**src/rtl/rapcla_qc_pkg.sv**
```systemverilog
// Shared types and helpers for the approximate-CLA quality controller.
// Width helpers are functions so every user derives them from its own parameters.
package rapcla_qc_pkg;

   typedef enum logic [1:0] {
      S_IDLE    = 2'd0,
      S_MEASURE = 2'd1,
      S_DECIDE  = 2'd2,
      S_SETTLE  = 2'd3
   } qc_state_e;

   function automatic int ngrp_f(input int size, input int grpsize);
      return size / grpsize;
   endfunction

   function automatic int err_cnt_w_f(input int win_len);
      return $clog2(win_len + 1);
   endfunction

   function automatic int max_ed_w_f(input int size);
      return size + 1;
   endfunction

   function automatic int med_sum_w_f(input int size, input int win_len);
      return size + 1 + $clog2(win_len);
   endfunction

   // Thermometer masks grow from the LSB group; saturation falls out of the masking.
   function automatic logic [31:0] therm_up_f(input logic [31:0] rcon, input int ngrp);
      logic [31:0] mask_v;
      mask_v = (ngrp >= 32) ? 32'hFFFF_FFFF : ((32'd1 << ngrp) - 32'd1);
      return ((rcon << 1) | 32'd1) & mask_v;
   endfunction

   function automatic logic [31:0] therm_down_f(input logic [31:0] rcon);
      return rcon >> 1;
   endfunction

endpackage

```
**src/rtl/rapcla_err_dist.sv**
```systemverilog
// Recomputes the exact sum of one operand pair and returns the absolute
// distance to the approximate adder result.
module rapcla_err_dist #(
   parameter int SIZE = 16
) (
   input  logic [SIZE-1:0] a_i,
   input  logic [SIZE-1:0] b_i,
   input  logic            cin_i,
   input  logic [SIZE-1:0] apx_sum_i,
   input  logic            apx_cout_i,
   output logic [SIZE:0]   ed_o,
   output logic            err_o
);

   logic [SIZE:0] exact_s;
   logic [SIZE:0] approx_s;

   assign exact_s  = {1'b0, a_i} + {1'b0, b_i} + {{SIZE{1'b0}}, cin_i};
   assign approx_s = {apx_cout_i, apx_sum_i};

   // Unsigned absolute difference, subtracting the smaller from the larger.
   always_comb begin
      if (exact_s >= approx_s) begin
         ed_o = exact_s - approx_s;
      end else begin
         ed_o = approx_s - exact_s;
      end
   end

   assign err_o = (ed_o != '0);

endmodule

```
**src/rtl/rapcla_quality_ctrl.sv**
```systemverilog
// Windowed error monitor that steps the adder's ApproxRCON thermometer mask.
// Define RAPCLA_QC_MED_SUM_EN to keep the summed-error-distance accumulator on MED_SUM.
module rapcla_quality_ctrl
   import rapcla_qc_pkg::*;
#(
   parameter int SIZE      = 16,
   parameter int GROUPSIZE = 8,
   parameter int WIN_LEN   = 16,
   parameter int ERR_HI    = 4,
   parameter int ERR_LO    = 1,
   parameter int SETTLE    = 2
) (
   input  logic                                       CLK,
   input  logic                                       RST_N,
   input  logic                                       EN,
   input  logic                                       IN_VALID,
   output logic                                       IN_READY,
   input  logic [SIZE-1:0]                            A,
   input  logic [SIZE-1:0]                            B,
   input  logic                                       CIN,
   input  logic [SIZE-1:0]                            APX_SUM,
   input  logic                                       APX_COUT,
   output logic [ngrp_f(SIZE, GROUPSIZE)-1:0]         APPROX_RCON,
   output logic [err_cnt_w_f(WIN_LEN)-1:0]            ERR_CNT,
   output logic [max_ed_w_f(SIZE)-1:0]                MAX_ED,
   output logic                                       WIN_DONE,
   output logic [med_sum_w_f(SIZE, WIN_LEN)-1:0]      MED_SUM
);

   localparam int NGRP  = ngrp_f(SIZE, GROUPSIZE);
   localparam int ERR_W = err_cnt_w_f(WIN_LEN);
   localparam int ED_W  = max_ed_w_f(SIZE);
   localparam int SUM_W = med_sum_w_f(SIZE, WIN_LEN);
   localparam int SET_W = $clog2(SETTLE + 1);

   logic [ED_W-1:0]  ed_s;
   logic             err_s;

   qc_state_e        state_q;
   logic             ready_q;
   logic             win_done_q;
   logic [NGRP-1:0]  rcon_q;
   logic [NGRP-1:0]  rcon_d;
   logic [ERR_W-1:0] err_cnt_q;
   logic [ED_W-1:0]  max_ed_q;
   logic [ERR_W-1:0] smp_cnt_q;
   logic [ERR_W-1:0] err_acc_q;
   logic [ERR_W-1:0] err_acc_d;
   logic [ED_W-1:0]  max_acc_q;
   logic [ED_W-1:0]  max_acc_d;
   logic [SET_W-1:0] set_cnt_q;

   logic             accept_s;
   logic             last_s;
   logic             clr_s;

   rapcla_err_dist #(
      .SIZE (SIZE)
   ) u_err_dist (
      .a_i        (A),
      .b_i        (B),
      .cin_i      (CIN),
      .apx_sum_i  (APX_SUM),
      .apx_cout_i (APX_COUT),
      .ed_o       (ed_s),
      .err_o      (err_s)
   );

   // A sample taken while EN is low would be discarded with the window anyway.
   assign accept_s  = (state_q == S_MEASURE) && ready_q && IN_VALID && EN;
   assign last_s    = accept_s && (smp_cnt_q == ERR_W'(WIN_LEN - 1));
   assign clr_s     = ((state_q == S_IDLE) && EN) || ((state_q == S_MEASURE) && !EN);
   assign err_acc_d = err_acc_q + ERR_W'(err_s);
   assign max_acc_d = (ed_s > max_acc_q) ? ed_s : max_acc_q;

   // Mask step chosen from the error count including the window's final sample.
   always_comb begin
      if (err_acc_d > ERR_W'(ERR_HI)) begin
         rcon_d = NGRP'(therm_down_f(32'(rcon_q)));
      end else if (err_acc_d < ERR_W'(ERR_LO)) begin
         rcon_d = NGRP'(therm_up_f(32'(rcon_q), NGRP));
      end else begin
         rcon_d = rcon_q;
      end
   end

   // Window FSM; results publish on the last accepted sample so DECIDE shows them.
   always_ff @(posedge CLK or negedge RST_N) begin
      if (!RST_N) begin
         state_q    <= S_IDLE;
         ready_q    <= 1'b0;
         win_done_q <= 1'b0;
         rcon_q     <= '0;
         err_cnt_q  <= '0;
         max_ed_q   <= '0;
         smp_cnt_q  <= '0;
         err_acc_q  <= '0;
         max_acc_q  <= '0;
         set_cnt_q  <= '0;
      end else begin
         win_done_q <= 1'b0;
         case (state_q)
            S_IDLE: begin
               ready_q <= 1'b0;
               if (EN) begin
                  state_q   <= S_MEASURE;
                  ready_q   <= 1'b1;
                  smp_cnt_q <= '0;
                  err_acc_q <= '0;
                  max_acc_q <= '0;
               end
            end
            S_MEASURE: begin
               if (!EN) begin
                  state_q   <= S_IDLE;
                  ready_q   <= 1'b0;
                  smp_cnt_q <= '0;
                  err_acc_q <= '0;
                  max_acc_q <= '0;
               end else if (last_s) begin
                  state_q    <= S_DECIDE;
                  ready_q    <= 1'b0;
                  win_done_q <= 1'b1;
                  err_cnt_q  <= err_acc_d;
                  max_ed_q   <= max_acc_d;
                  rcon_q     <= rcon_d;
                  smp_cnt_q  <= '0;
                  err_acc_q  <= '0;
                  max_acc_q  <= '0;
               end else if (accept_s) begin
                  smp_cnt_q <= smp_cnt_q + ERR_W'(1);
                  err_acc_q <= err_acc_d;
                  max_acc_q <= max_acc_d;
               end
            end
            S_DECIDE: begin
               state_q   <= S_SETTLE;
               ready_q   <= 1'b0;
               set_cnt_q <= SET_W'(SETTLE - 1);
            end
            S_SETTLE: begin
               if (set_cnt_q == '0) begin
                  state_q <= EN ? S_MEASURE : S_IDLE;
                  ready_q <= EN;
               end else begin
                  set_cnt_q <= set_cnt_q - SET_W'(1);
               end
            end
            default: begin
               state_q <= S_IDLE;
               ready_q <= 1'b0;
            end
         endcase
      end
   end

`ifdef RAPCLA_QC_MED_SUM_EN
   logic [SUM_W-1:0] sum_acc_q;
   logic [SUM_W-1:0] sum_acc_d;
   logic [SUM_W-1:0] med_sum_q;

   assign sum_acc_d = sum_acc_q + SUM_W'(ed_s);

   // Summed error distance follows the same clear/accept/publish strobes.
   always_ff @(posedge CLK or negedge RST_N) begin
      if (!RST_N) begin
         sum_acc_q <= '0;
         med_sum_q <= '0;
      end else if (last_s) begin
         med_sum_q <= sum_acc_d;
         sum_acc_q <= '0;
      end else if (clr_s) begin
         sum_acc_q <= '0;
      end else if (accept_s) begin
         sum_acc_q <= sum_acc_d;
      end
   end

   assign MED_SUM = med_sum_q;
`else
   assign MED_SUM = '0;
`endif

   assign IN_READY    = ready_q;
   assign WIN_DONE    = win_done_q;
   assign APPROX_RCON = rcon_q;
   assign ERR_CNT     = err_cnt_q;
   assign MAX_ED      = max_ed_q;

endmodule
```
**config.mk**
```make
export PLATFORM = asap7
export DESIGN_NAME = rapcla_quality_ctrl
export DESIGN_NICKNAME = d
export VERILOG_FILES = /design/src/rtl/rapcla_qc_pkg.sv /design/src/rtl/rapcla_err_dist.sv /design/src/rtl/rapcla_quality_ctrl.sv
export SDC_FILE = /design/constraint.sdc
export NUM_CORES = 1
export LEC_CHECK = 0
export BUFFER_PORTS_ARGS = -buffer_cell BUFx4_ASAP7_75t_R
export CAP_MARGIN = 40
export CORE_MARGIN = 1
export CORE_UTILIZATION = 35
export CORNER = BC
export DETAILED_ROUTE_END_ITERATION = 10
export GPL_TIMING_DRIVEN = 0
export PLACE_DENSITY = 0.62
export SLEW_MARGIN = 20
export SYNTH_ARGS = -nofsm -noshare
export SYNTH_HDL_FRONTEND = slang
export SYNTH_SLANG_ARGS = --single-unit
```
**constraint.sdc**
```tcl
# times in ps, capacitances in fF
create_clock -name CLK -period 1320 [get_ports CLK]
set_input_delay 198 -clock CLK [delete_from_list [all_inputs] [get_ports CLK]]
set_output_delay 198 -clock CLK [all_outputs]
set_load 3 [all_outputs]
```
== Yosys cells after proc, flatten, opt, wreduce, memory -nomap -nowiden ==
Cells that the tools add are included.
Widths: inputs -> output; s select.

* $add $sub $neg: 7
* Multipliers: 0
* Div/mod/pow operators: 0
* Order comparisons: 4
* Equality and inequality tests: 9
* Shifts and indexed selects: 0
* Mux-type cells: 34
* Bitwise logic cells: 0
* Reductions and logical operators: 16

{| class="wikitable"
|+ Operators by type and width
! kind !! number
|-
| $mux 17 || 6
|-
| $mux 5 || 7
|-
| $pmux 17 s2 || 1
|-
| $sub 17x17->17 || 2
|-
| $pmux 5 s2 || 2
|-
| $add 16x16->17 || 1
|-
| $add 17x1->17 || 1
|-
| $ge 17x17->1 || 1
|-
| $gt 17x17->1 || 1
|-
| $reduce_bool 17->1 || 1
|-
| $mux 2 || 7
|-
| $reduce_and 3->1 || 3
|-
| $mux 1 || 8
|-
| $pmux 2 s4 || 1
|-
| $ne 2x2->1 const B || 3
|-
| $reduce_bool 2->1 || 3
|-
| $add 5x1->5 || 1
|-
| $add 5x1->5 const B || 1
|-
| $eq 5x4->1 const B || 1
|-
| $gt 5x3->1 const B || 1
|-
| $lt 5x1->1 const B || 1
|-
| $eq 2x2->1 const B || 2
|-
| $logic_and 1x1->1 || 4
|-
| $logic_not 2->1 || 2
|-
| other kinds (8) || 9
|}

* Register bits after elaboration: 57
* Bits in latches: 0
* Memory bits (writable): 0
* Memory bits (read-only): 0
* Output and inout bits: 47
* Memories kept: 0

== Longest topological paths before layout ==
Gate-level depths: netlist of the first run.

* Depth after elaboration: 10
* Gate-level depth with buffers: 27

== By module ==
Synthesis of the first run repeated with hierarchy kept, for this count alone.

* Cell total of the unflattened synthesis: 763
* Area, all modules: 96.549 sq um

{| class="wikitable"
|+ By module, submodules not included
! module !! instances !! cells an instance !! area each (sq um)
|-
| rapcla_quality_ctrl || 1 || 391 || 53.829
|-
| rapcla_err_dist || 1 || 372 || 42.719
|}

== Worst setup path after synthesis of the first run ==
OpenSTA, ideal clock, no wires.

* Path kind: input -> register
* Start: input port B[0]
* End: register max_acc_q[8]
* Library setup time: 15.7 ps
* Arrival: 792.4 ps
* Path slack: 511.9 ps
* Stages on the path: 26
* Buffers on the path: 4
* Cell sequence: INVx1 > FAx1 > INVx1 > FAx1 > MAJx2 > AOI211x1 > OR4x1 > BUFx3 > AND2x2 > AOI211x1 > AND5x1 > AOI221x1 > OA21x2 > BUFx2 > OA211x2 > AO21x1 > XOR2x2 > XOR2x2 > AND4x1 > AND4x1 > BUFx6f > OAI21x1 > BUFx6f > OA211x2 > AO21x2 > OAI22x1

* Cells in the longest elaborated chain, start to end: 10
* Elaborated cells between the ends (all ways): 12
* Classes of those cells: add/sub (4); order compare (2); mux (6)

{| class="wikitable"
|+ RTL lines
! element !! line !! text
|-
| from (decl) || rapcla_quality_ctrl.sv:19 || <nowiki>input logic [SIZE-1:0] B,</nowiki>
|-
| $add 16x16->17 (*) || rapcla_err_dist.sv:18 || <nowiki>assign exact_s = {1'b0, a_i} + {1'b0, b_i} + {{SIZE{1'b0}}, cin_i};</nowiki>
|-
| $add 17x1->17 (*) || rapcla_err_dist.sv:18 ||
|-
| $sub 17x17->17 (tied with other cells) || rapcla_err_dist.sv:26 || <nowiki>ed_o = approx_s - exact_s;</nowiki>
|-
| $mux 17 (*) || rapcla_err_dist.sv:23 || <nowiki>if (exact_s >= approx_s) begin</nowiki>
|-
| $gt 17x17->1 || rapcla_quality_ctrl.sv:74 || <nowiki>assign max_acc_d = (ed_s > max_acc_q) ? ed_s : max_acc_q;</nowiki>
|-
| $mux 17 (*) || rapcla_quality_ctrl.sv:74 ||
|-
| $mux 17 (*) || rapcla_quality_ctrl.sv:130 || <nowiki>end else if (accept_s) begin</nowiki>
|-
| $mux 17 (*) || rapcla_quality_ctrl.sv:120 || <nowiki>end else if (last_s) begin</nowiki>
|-
| $mux 17 (*) || rapcla_quality_ctrl.sv:114 || <nowiki>if (!EN) begin</nowiki>
|-
| $pmux 17 s2 (*) || rapcla_quality_ctrl.sv:102 || <nowiki>case (state_q)</nowiki>
|-
| to (signal assigned) || rapcla_quality_ctrl.sv:133 || <nowiki>max_acc_q <= max_acc_d;</nowiki>
|-
| to (decl) || rapcla_quality_ctrl.sv:49 || <nowiki>logic [ED_W-1:0] max_acc_q;</nowiki>
|}

Every way passes the cells marked *; elsewhere a longest branch is shown, timed or not. The select of a mux whose other input is x is not followed.
A chain may end at the register's enable or synchronous reset.

== Final worst setup path of the first run ==
* Start: input port B[0]
* End: register max_acc_q[13]

Same word-level chain as after synthesis.

==> run_results.csv, run 1 <==
group,metric,value,unit
synth,postSynthAreaPerCell,0.125,um2
cts,cts_tree,"built",
sta,tightestPinTransition,115,ps
layout,fill_cells,1623,
cts,numCtsBuffers,9,
drt,wl,2180,um
setup_path,reg2reg_setup_slack,1011,ps
hold_path,hold_class,"reg2reg",
layout,layout-drive-gt1-share,42.8,%
global_routing,grt_pass1_vias,7613,
die,die_y,19.5,um
placed_design,hpwl,1850,um
outcome,run_status,"finished clean",
die,start_util,35.5,%
sta,max_slew_margin,64.0,%
job,drv_cap,0,
global_routing,grt_pass1_wl,3620,um
synth,synth_cell_types,47,
synth,netlist_area,107,um2
sta,final.min_clock_period,826,ps
setup_path,crit_start,"B[0]",
setup_path,rr_worst_depth,11,
layout,antenna_cells,0,
sta,report.final.slew_viol_count,0,
synth,yosysSeqAreaShare,20.2,%
drt,via_count,8190,
drt,m4_length,148,um
power_and_ir_drop,cellLeakagePower,0.0741,uW
layout,final_cell_area,123,um2
setup_path,cp-start-kind,"input pin",
setup_path,path_max_fanout,10,
placed_design,dp_slack,450,ps
synth,synth_top_area_cell,"DFFASRHQNx1",
synth,netlist_top_cells_area,"DFFASRHQNx1 (20%), XNOR2x2 (7.8%), OA211x2 (5.3%), AO21x1 (4.7%), NAND2x1 (4.2%)",
global_routing,overflow,0,
layout,final_common_cell,"INVx1",
power_and_ir_drop,power.density,3500,nW/um2
cts,cts_sinks,57,
drt,antenna_left,0,
drt,drc,0,
setup_path,slowest_stage,"FAx1",
layout,multi_input_area,77.0,um2
setup_path,max_stage_delay,40,ps
drt,firstDrtPassIters,4,
power_and_ir_drop,combPwrFrac,72.0,%
drt,wl_m3,1060,um
setup_path,r2r-start,"max_acc_q[13]",
sta,hold_viol,0,
setup_path,critPathArrivalTime,856,ps
cts,clk_latency,45,ps
synth,yosys_warnings,1,
power_and_ir_drop,clkPwrFrac,12.6,%
setup_path,reg2reg_to,"max_acc_q[15]",
placed_design,port_buffers,72,
sta,tns,0,ps
setup_path,crit_path_end,"max_acc_q[13]",
drt,via_per_inst,7.13,
setup_path,cp-end-kind,"register",
drt,drt-m2-wl,920,um
synth,ys_ff_latch,57,
layout,fin_util,40.9,%
setup_path,cp.required,1350,ps
global_routing,grt_util_all_layers,7.07,%
power_and_ir_drop,net-switching-power,183,uW
sta,skew,2.76,ps
sta,worst_slack,494,ps
power_and_ir_drop,seqPwrFrac,15.3,%
die,die_area,379,um2
die,die_w,19.5,um
cts,root_buffer,"BUFx4",
cts,cts_resized,0,
layout,final-seq-area,21.6,um2
cts,postCtsHoldBufs,0,
cts,cts_post_setup_buffers_inserted,0,
cts,clk_pin_slew,14,ps
cts,clockBufferDepth,2,
die,core-area,301,um2
layout,layout.nets,1074,
placed_design,gp_congestion,0.555,
synth,synth_top_area_share,20.2,%
drt,wl_per_cell,1.90,um
synth,syn_inst,856,
power_and_ir_drop,ir_worst_vdd,845,uV
sta,rsz0062_at_grt,"false",
power_and_ir_drop,switching_share,42.5,%
die,rows,64,
power_and_ir_drop,power.total,430,uW
sta,setup_viol,0,
drt,drt_iter0_drc,162,
cts,cts_max_level,3,
layout,area_growth,15.2,%
layout,mostFrequentLayoutCells,"INVx1 (87), BUFx4 (81), AO21x1 (58)",
sta,max_freq,1.21,GHz
sta,fin_crit_sh,62.6,%
setup_path,critPathKind,"in2reg",
die,pin_count,101,
placed_design,placed_area,121,um2
global_routing,grt_max_degree,58,
power_and_ir_drop,p_int,248,uW
## cell type report
cell class                      count  share of cell area (%)
Buffer                             52                    3.56
Clock buffer                       15                    1.40
Clock inverter                      1                  0.0710
Inverter                           87                    3.09
Multi-Input combinational cell    658                    62.6
Sequential cell                    57                    17.5
Tap cell                          128                    3.03
Tie cell                           78                    2.77
Timing Repair Buffer               72                    5.97
## sequential cells by signal, indices dropped and copies added, names as in the netlist
signal / count
MAX_ED: 17
max_acc_q: 17
WIN_DONE: 1
IN_READY: 1
err_acc_q: 5
ERR_CNT: 5
state_q: 2
smp_cnt_q: 5
set_cnt_q: 2
APPROX_RCON: 2
## cells by family (layout without fill, tap and decap cells)
family	count (synthesis)	in the layout	synth area share (%)
AO/OA/AOI/OAI	305	305	35.0
AND/OR/NAND/NOR	244	244	21.4
buffers and inverters	139	227	7.66
XOR/XNOR	72	72	10.8
flip-flops	57	57	20.2
adder cells (fa/ha/maj)	37	37	4.88
other	2	78	0.0818
## per-stage QoR
step                hold slack [ps]  instances
global placement               38.9       1132
CTS                            39.5       1148
floorplan                      37.3        932
finish                         39.2       1148
detailed placement             39.1       1132
global route                   40.7       1148
## synthesized netlist by cell type (all sizes together)
cell type and number:
AOI211 13, OR2 31, NAND2 51, AOI22 4, NOR3 2, NAND3 9
AO21 66, AOI221 3, TIEHI 1, AO22 9, OR5 2, DFFASRHQN 57
AO221 11, MAJ 32, FA 5, AO31 4, OA21 38, NOR2 26
AND2 48, OA31 2, OR4 14, AND3 18, INV 87, XNOR2 52
AND5 5, AO222 1, XOR2 20, AO33 1, BUF 52, OAI21 33
AND4 19, AO211 9, AOI21 33, OR3 19, OA221 2, TIELO 1
AO32 9, OAI22 18, OA211 49
## how the worst min path moves through the flow
stage,cells after the start,endpoint,startpoint,slack (ps)
2_1_floorplan,1,IN_READY,IN_READY,37
3_3_place_gp,1,IN_READY,IN_READY,39
3_5_place_dp,1,IN_READY,IN_READY,39
4_1_cts,1,IN_READY,IN_READY,39
5_1_grt,1,IN_READY,IN_READY,41
6_report,1,IN_READY,IN_READY,39
## routing by layer
metal,vias to the layer above,track usage [%],part of all wire [%]
M3,344,14.2,49
M1,3293,-,-
M7,-,0,0
M2,4501,17.2,42
M5,0,1.42,2.3
M6,0,0,0
M4,52,1.54,6.8
## power by group through the flow
stage	Combinational [uW]	Sequential (uW)	Clock [uW]
after floorplan	279	65.2	0
after global placement	309	66.8	0
after detailed placement	310	66.8	0
after CTS	311	65.9	54.9
after global routing	324	66.8	57.2
final	310	66.0	54.4
## critical path, delay by kind of cell
kind	cells	cell delay, ps
simple gates	4	115
xor+xnor	2	44
compound gates	11	269
fa+ha+maj	3	108
buf+inv	6	112
Power figures use the tool's default switching activity.
==> inputs of run 2 (changes only) <==
--- a/config.mk
+++ b/config.mk
@@ -5,6 +5,7 @@
 export SDC_FILE = /design/constraint.sdc
 export NUM_CORES = 1
 export LEC_CHECK = 0
+export ABC_AREA = 1
 export BUFFER_PORTS_ARGS = -buffer_cell BUFx4_ASAP7_75t_R
 export CAP_MARGIN = 40
 export CORE_MARGIN = 1
@@ -12,7 +13,7 @@
 export CORNER = BC
 export DETAILED_ROUTE_END_ITERATION = 10
 export GPL_TIMING_DRIVEN = 0
-export PLACE_DENSITY = 0.62
+export PLACE_DENSITY = 0.64
 export SLEW_MARGIN = 20
 export SYNTH_ARGS = -nofsm -noshare
 export SYNTH_HDL_FRONTEND = slang
==> constraint.sdc (replaced) <==
# times in ps, capacitances in fF
create_clock -name CLK -period 730 [get_ports CLK]
set_input_delay 109.5 -clock CLK [delete_from_list [all_inputs] [get_ports CLK]]
set_output_delay 109.5 -clock CLK [all_outputs]
set_load 3 [all_outputs]
==> run_results.csv, run 2 <==
group,metric,value,unit
layout,final-seq-area,21.6,um2
setup_path,r2r-start,"max_acc_q[16]",
global_routing,grt_max_degree,58,
die,pin_count,101,
drt,firstDrtPassIters,4,
setup_path,critPathKind,"in2reg",
setup_path,critPathArrivalTime,728,ps
layout,final_common_cell,"NAND2x1",
synth,postSynthAreaPerCell,0.112,um2
drt,via_count,10000,
setup_path,rr_worst_depth,13,
die,rows,72,
cts,cts_tree,"built",
layout,layout-drive-gt1-share,18.0,%
drt,wl,2720,um
cts,clk_pin_slew,14,ps
outcome,run_status,"finished clean",
layout,multi_input_area,102,um2
drt,drt_iter0_drc,191,
layout,mostFrequentLayoutCells,"NAND2x1 (189), INVx1 (188), OAI21x1 (175)",
placed_design,dp_slack,-15.4,ps
power_and_ir_drop,power.density,7350,nW/um2
layout,antenna_cells,0,
die,die_area,473,um2
sta,hold_viol,0,
layout,area_growth,12.6,%
setup_path,cp-start-kind,"input pin",
synth,yosys_warnings,1,
die,core-area,383,um2
cts,clockBufferDepth,2,
global_routing,grt_pass1_vias,9254,
synth,yosysMostFrequentCell,"NAND2x1",
drt,via_per_inst,6.53,
hold_path,hold_class,"reg2reg",
setup_path,cp-end-kind,"register",
sta,worst_slack,31.9,ps
placed_design,gp_congestion,0.559,
die,start_util,35.6,%
synth,postSynth.asyncResetShare,100,%
cts,root_buffer,"BUFx4",
placed_design,port_buffers,77,
global_routing,overflow,0,
job,drv_cap,0,
sta,tightestPinTransition,134,ps
global_routing,grt_pass1_wl,4460,um
cts,cts_resized,0,
drt,drc,0,
global_routing,grt_util_all_layers,7.07,%
cts,postCtsHoldBufs,0,
sta,rsz0062_at_grt,"false",
cts,clk_latency,45,ps
cts,cts_sinks,57,
drt,wl_per_cell,1.77,um
synth,syn_inst,1219,
setup_path,crit_path_end,"max_acc_q[12]",
drt,antenna_left,0,
sta,skew,3.10,ps
synth,synth_cell_types,37,
cts,numCtsBuffers,9,
cts,cts_post_setup_buffers_inserted,0,
sta,setup_viol,0,
layout,layout.nets,1442,
synth,synth_common_cells,"NAND2x1 (189), INVx1 (188), OAI21x1 (175), AOI21x1 (162), NOR2x1 (155)",
sta,report.final.slew_viol_count,0,
cts,cts_max_level,3,
placed_design,placed_area,152,um2
synth,synth_flop_cell,"DFFASRHQNx1",
synth,synth_top_area_share,15.8,%
power_and_ir_drop,cellLeakagePower,0.0868,uW
synth,ys_ff_latch,57,
synth,netlist_top_cells_area,"DFFASRHQNx1 (16%), OAI21x1 (15%), AOI21x1 (14%), NAND2x1 (12%), NOR2x1 (9.9%)",
setup_path,reg2reg_to,"max_acc_q[12]",
sta,max_slew_margin,58.2,%
die,die_y,21.7,um
setup_path,path_max_fanout,10,
synth,netlist_area,136,um2
setup_path,reg2reg_setup_slack,435,ps
layout,final_cell_area,154,um2
die,die_w,21.7,um
synth,synth_top_area_cell,"DFFASRHQNx1",
power_and_ir_drop,ir_worst_vdd,2530,uV
sta,fin_crit_sh,95.6,%
layout,fill_cells,1982,
sta,max_freq,1.43,GHz
synth,yosysSeqAreaShare,15.8,%
setup_path,crit_start,"B[0]",
setup_path,cp.required,760,ps
placed_design,hpwl,2460,um
sta,final.min_clock_period,698,ps
==> run 2: changes by cell type in the layout (fill, tap and decap cells not counted), moves of 35 or more <==
cell / previous run / this run
NOR2x1: 26 / 155
AND2x2: 48 / 13
AOI21x1: 33 / 162
OAI21x1: 33 / 175
XNOR2x2: 52 / 14
OA211x2: 49 / 2
INVx1: 87 / 188
NAND2x1: 51 / 189
NAND3x1: 9 / 48
==> run 2: cells by family after synthesis <==
logic type | Yosys count | synth area share (%)
AO/OA/AOI/OAI | 404 | 33.6
XOR/XNOR | 47 | 5.52
adder cells (fa/ha/maj) | 7 | 0.940
buffers and inverters | 235 | 9.19
flip-flops | 57 | 15.8
other | 2 | 0.0641
AND/OR/NAND/NOR | 467 | 34.9
==> run 2: worst max-delay path, cell delays in order <==
cell and delay, ps:
BUFx4 15, INVx1 9, FAx1 39, INVx1 17
FAx1 94, INVx1 37, FAx1 33, FAx1 33
INVx1 22, OAI21x1 25, INVx1 16, OAI21x1 20
NAND2x1 11, AOI21x1 12, OAI21x1 9, AOI21x1 17
NOR2x1 19, XOR2x2 26, NAND2x2 12, NOR2x2 14
NAND2x2 17, NOR2x2 12, NAND2x1 11, OAI21x1 27
BUFx12f 26, NAND2x2 10, NAND2x1 13, OAI21x1 10
==> run 2: worst min path at each step <==
stage               end  startpoint  depth (start not counted)  slack [ps]
5_1_grt        IN_READY    IN_READY                          1          41
3_3_place_gp   IN_READY    IN_READY                          1          38
6_report       IN_READY    IN_READY                          1          39
3_5_place_dp   IN_READY    IN_READY                          1          39
4_1_cts        IN_READY    IN_READY                          1          39
2_1_floorplan  IN_READY    IN_READY                          1          37
==> run 2: layout make-up <==
| class | instances | area share, % |
|---|---|---|
| timing repair buffer | 77 | 5.11 |
| buffer | 43 | 2.62 |
| tie | 78 | 2.22 |
| sequential | 57 | 14.1 |
| clock inverter | 1 | 0.0474 |
| tap | 144 | 2.73 |
| inverter | 192 | 5.54 |
| clock buffer | 15 | 1.16 |
| multi-input combinational | 925 | 66.5 |
==> run 2: routing by layer <==
metal | global-route usage [%] | part of all wire, % | vias to the layer above | routed length [um]
M1 | - | - | 4160 | -
M2 | 17.3 | 42 | 5453 | 1150
M3 | 14.5 | 50 | 352 | 1360
M4 | 1.35 | 6.4 | 43 | 174
M5 | 1.09 | 1.5 | 0 | 41
M6 | 0 | 0 | 0 | 0
M7 | 0 | 0 | - | 0
==> run 2: report_power, final <==
| part | switching (uW) | leakage [uW] | internal, uW | total (uW) |
|---|---|---|---|---|
| Combinational | 574 | 0.0793 | 301 | 875 |
| Sequential | 36.8 | 0.00599 | 116 | 153 |
| Clock | 42.0 | 0.00147 | 59.6 | 102 |
==> run 2: metrics by stage <==
step | cells | util [%] | hold WS [ps] | setup TNS (ps) | total power, uW
after floorplan | 1295 | - | 36.9 | 0 | 937
after global placement | 1516 | 39.6 | 38.1 | -160 | 1020
after detailed placement | 1516 | 39.6 | 38.8 | -267 | 1030
after CTS | 1532 | 40.1 | 39.0 | 0 | 1130
after global routing | 1532 | 40.1 | 40.9 | 0 | 1180
final | 1532 | 40.1 | 38.6 | 0 | 1130
==> inputs of run 3 (changes only) <==
--- a/config.mk
+++ b/config.mk
@@ -8,12 +8,14 @@
 export ABC_AREA = 1
 export BUFFER_PORTS_ARGS = -buffer_cell BUFx4_ASAP7_75t_R
 export CAP_MARGIN = 40
+export CELL_PAD_IN_SITES_DETAIL_PLACEMENT = 0
+export CELL_PAD_IN_SITES_GLOBAL_PLACEMENT = 2
 export CORE_MARGIN = 1
 export CORE_UTILIZATION = 35
 export CORNER = BC
 export DETAILED_ROUTE_END_ITERATION = 10
 export GPL_TIMING_DRIVEN = 0
-export PLACE_DENSITY = 0.64
+export PLACE_DENSITY = 0.88
 export SLEW_MARGIN = 20
 export SYNTH_ARGS = -nofsm -noshare
 export SYNTH_HDL_FRONTEND = slang
==> run_results.csv, run 3 (synthesis gave the netlist of run 2 again) <==
group,metric,value,unit
outcome,run_status,"finished clean",
layout,mostFrequentLayoutCells,"NAND2x1 (189), INVx1 (188), OAI21x1 (175)",
drt,via_per_inst,6.39,
setup_path,critPathKind,"in2reg",
power_and_ir_drop,combPwrFrac,77.4,%
sta,tightestPinTransition,119,ps
drt,drc,0,
setup_path,critPathArrivalTime,717,ps
die,pin_count,101,
drt,antenna_left,0,
setup_path,cp-end-kind,"register",
drt,via_count,9796,
sta,hold_viol,0,
sta,report.final.slew_viol_count,0,
cts,clk_pin_slew,14,ps
hold_path,hold_class,"reg2reg",
setup_path,rr_worst_depth,13,
drt,wl_per_cell,1.80,um
cts,numCtsBuffers,9,
cts,cts_tree,"built",
cts,clockBufferDepth,2,
sta,final.min_clock_period,688,ps
drt,firstDrtPassIters,3,
power_and_ir_drop,cellLeakagePower,0.0870,uW
die,start_util,35.6,%
die,rows,72,
setup_path,max_stage_delay,39,ps
die,die_w,21.7,um
layout,area_growth,12.8,%
cts,root_buffer,"BUFx4",
setup_path,worstPathBufferInverterCount,8,
placed_design,dp_slack,-14.2,ps
drt,drt_iter0_drc,80,
power_and_ir_drop,switching_share,57.6,%
placed_design,hpwl,2530,um
global_routing,grt_pass1_vias,9295,
drt,m4_length,116,um
sta,setup_viol,0,
cts,postCtsHoldBufs,0,
hold_path,hold_start,"IN_READY",
layout,layout-drive-gt1-share,18.1,%
setup_path,cp.required,760,ps
power_and_ir_drop,p_int,480,uW
global_routing,grt_util_all_layers,7.23,%
sta,whs,38.5,ps
die,core-area,383,um2
placed_design,gp_congestion,0.547,
layout,final_common_cell,"NAND2x1",
hold_path,whs_endpoint,"IN_READY",
sta,worst_slack,42.2,ps
power_and_ir_drop,seqPwrFrac,13.5,%
layout,antenna_cells,0,
hold_path,hold_path_depth,1,
power_and_ir_drop,net-switching-power,651,uW
drt,wl,2750,um
sta,max_freq,1.45,GHz
setup_path,crit_family,"simple AND/OR/NAND/NOR gates",
cts,cts_sinks,57,
setup_path,cp-start-kind,"input pin",
global_routing,grt_max_degree,58,
global_routing,grt_pass1_wl,4560,um
die,die_y,21.7,um
cts,clk_latency,46,ps
setup_path,reg2reg_to,"max_acc_q[12]",
setup_path,slowest_stage,"FAx1",
drt,wl_m3,1420,um
cts,cts_resized,0,
job,drv_cap,0,
die,die_area,473,um2
cts,cts_max_level,3,
setup_path,path_max_fanout,10,
placed_design,port_buffers,77,
power_and_ir_drop,power.density,7350,nW/um2
layout,fill_cells,2070,
setup_path,r2r-start,"max_acc_q[16]",
setup_path,reg2reg_setup_slack,438,ps
sta,rsz0062_at_grt,"false",
sta,max_slew_margin,62.9,%
power_and_ir_drop,power.total,1130,uW
drt,drt-m2-wl,1180,um
layout,layout.nets,1444,
power_and_ir_drop,ir_worst_vdd,3370,uV
sta,fin_crit_sh,94.2,%
sta,skew,2.85,ps
power_and_ir_drop,clkPwrFrac,9.1,%
global_routing,overflow,0,
-- run 3: final cells by class --
cell class | instances | area [um2] | area share, %
multi-input cells | 925 | 102 | 66.4
flip-flops and latches | 57 | 21.6 | 14.0
inverters | 192 | 8.51 | 5.53
repair buffers | 79 | 8.03 | 5.22
well taps | 144 | 4.20 | 2.73
plain buffers | 43 | 4.02 | 2.62
tie cells | 78 | 3.41 | 2.22
clock buffers | 14 | 1.81 | 1.17
clock inverters | 1 | 0.0729 | 0.0474
-- run 3: worst max-delay path by stage --
| stage | from | end | slack (ps) | cells past startpoint |
|---|---|---|---|---|
| floorplan | B[0] | max_acc_q[6] | 69 | 27 |
| global placement | B[0] | max_acc_q[13] | -9 | 28 |
| detailed placement | B[0] | max_acc_q[13] | -14 | 28 |
| CTS | B[0] | max_acc_q[13] | 32 | 28 |
| global route | B[0] | max_acc_q[13] | 14 | 32 |
| finish | B[0] | max_acc_q[12] | 42 | 32 |
-- run 3: routing by layer --
metal  up-vias  GRT usage, %  share of wire (%)
M1        4162             -                  -
M2        5315          17.2                 43
M3         274          15.4                 52
M4          45          1.22                4.2
M5           0          1.09                1.5
M6           0             0                  0
M7           -             0                  0
-- run 3: through the flow --
step	setup TNS [ps]	cells	util [%]	instance area [um2]
4_1_cts	0	1531	40.1	154
2_1_floorplan	0	1295	-	140
5_1_grt	0	1533	40.2	154
6_report	0	1533	40.2	154
3_3_place_gp	-152	1516	39.6	152
3_5_place_dp	-242	1516	39.6	152
-- run 3: worst reg2reg max path: cells and delay by family, from the launching register on --
family          cells  stage delay, ps
compound gates      2              37
buf+inv             2              48
flops               1              57
simple gates        9             134
-- run 3: power groups by stage --
| stage | clock network [uW] | logic, uW | registers [uW] |
|---|---|---|---|
| after floorplan | 0 | 788 | 149 |
| after global placement | 0 | 873 | 154 |
| after detailed placement | 0 | 881 | 154 |
| after CTS | 104 | 881 | 153 |
| after global routing | 108 | 924 | 155 |
| final | 103 | 875 | 153 |
-- run 3: timing repair --
| action | CTS | global route |
|---|---|---|
| setup buffers | 0 | 2 |
| setup endpoints to repair | 0 | 11 |
| endpoints found under the hold margin | 0 | 0 |
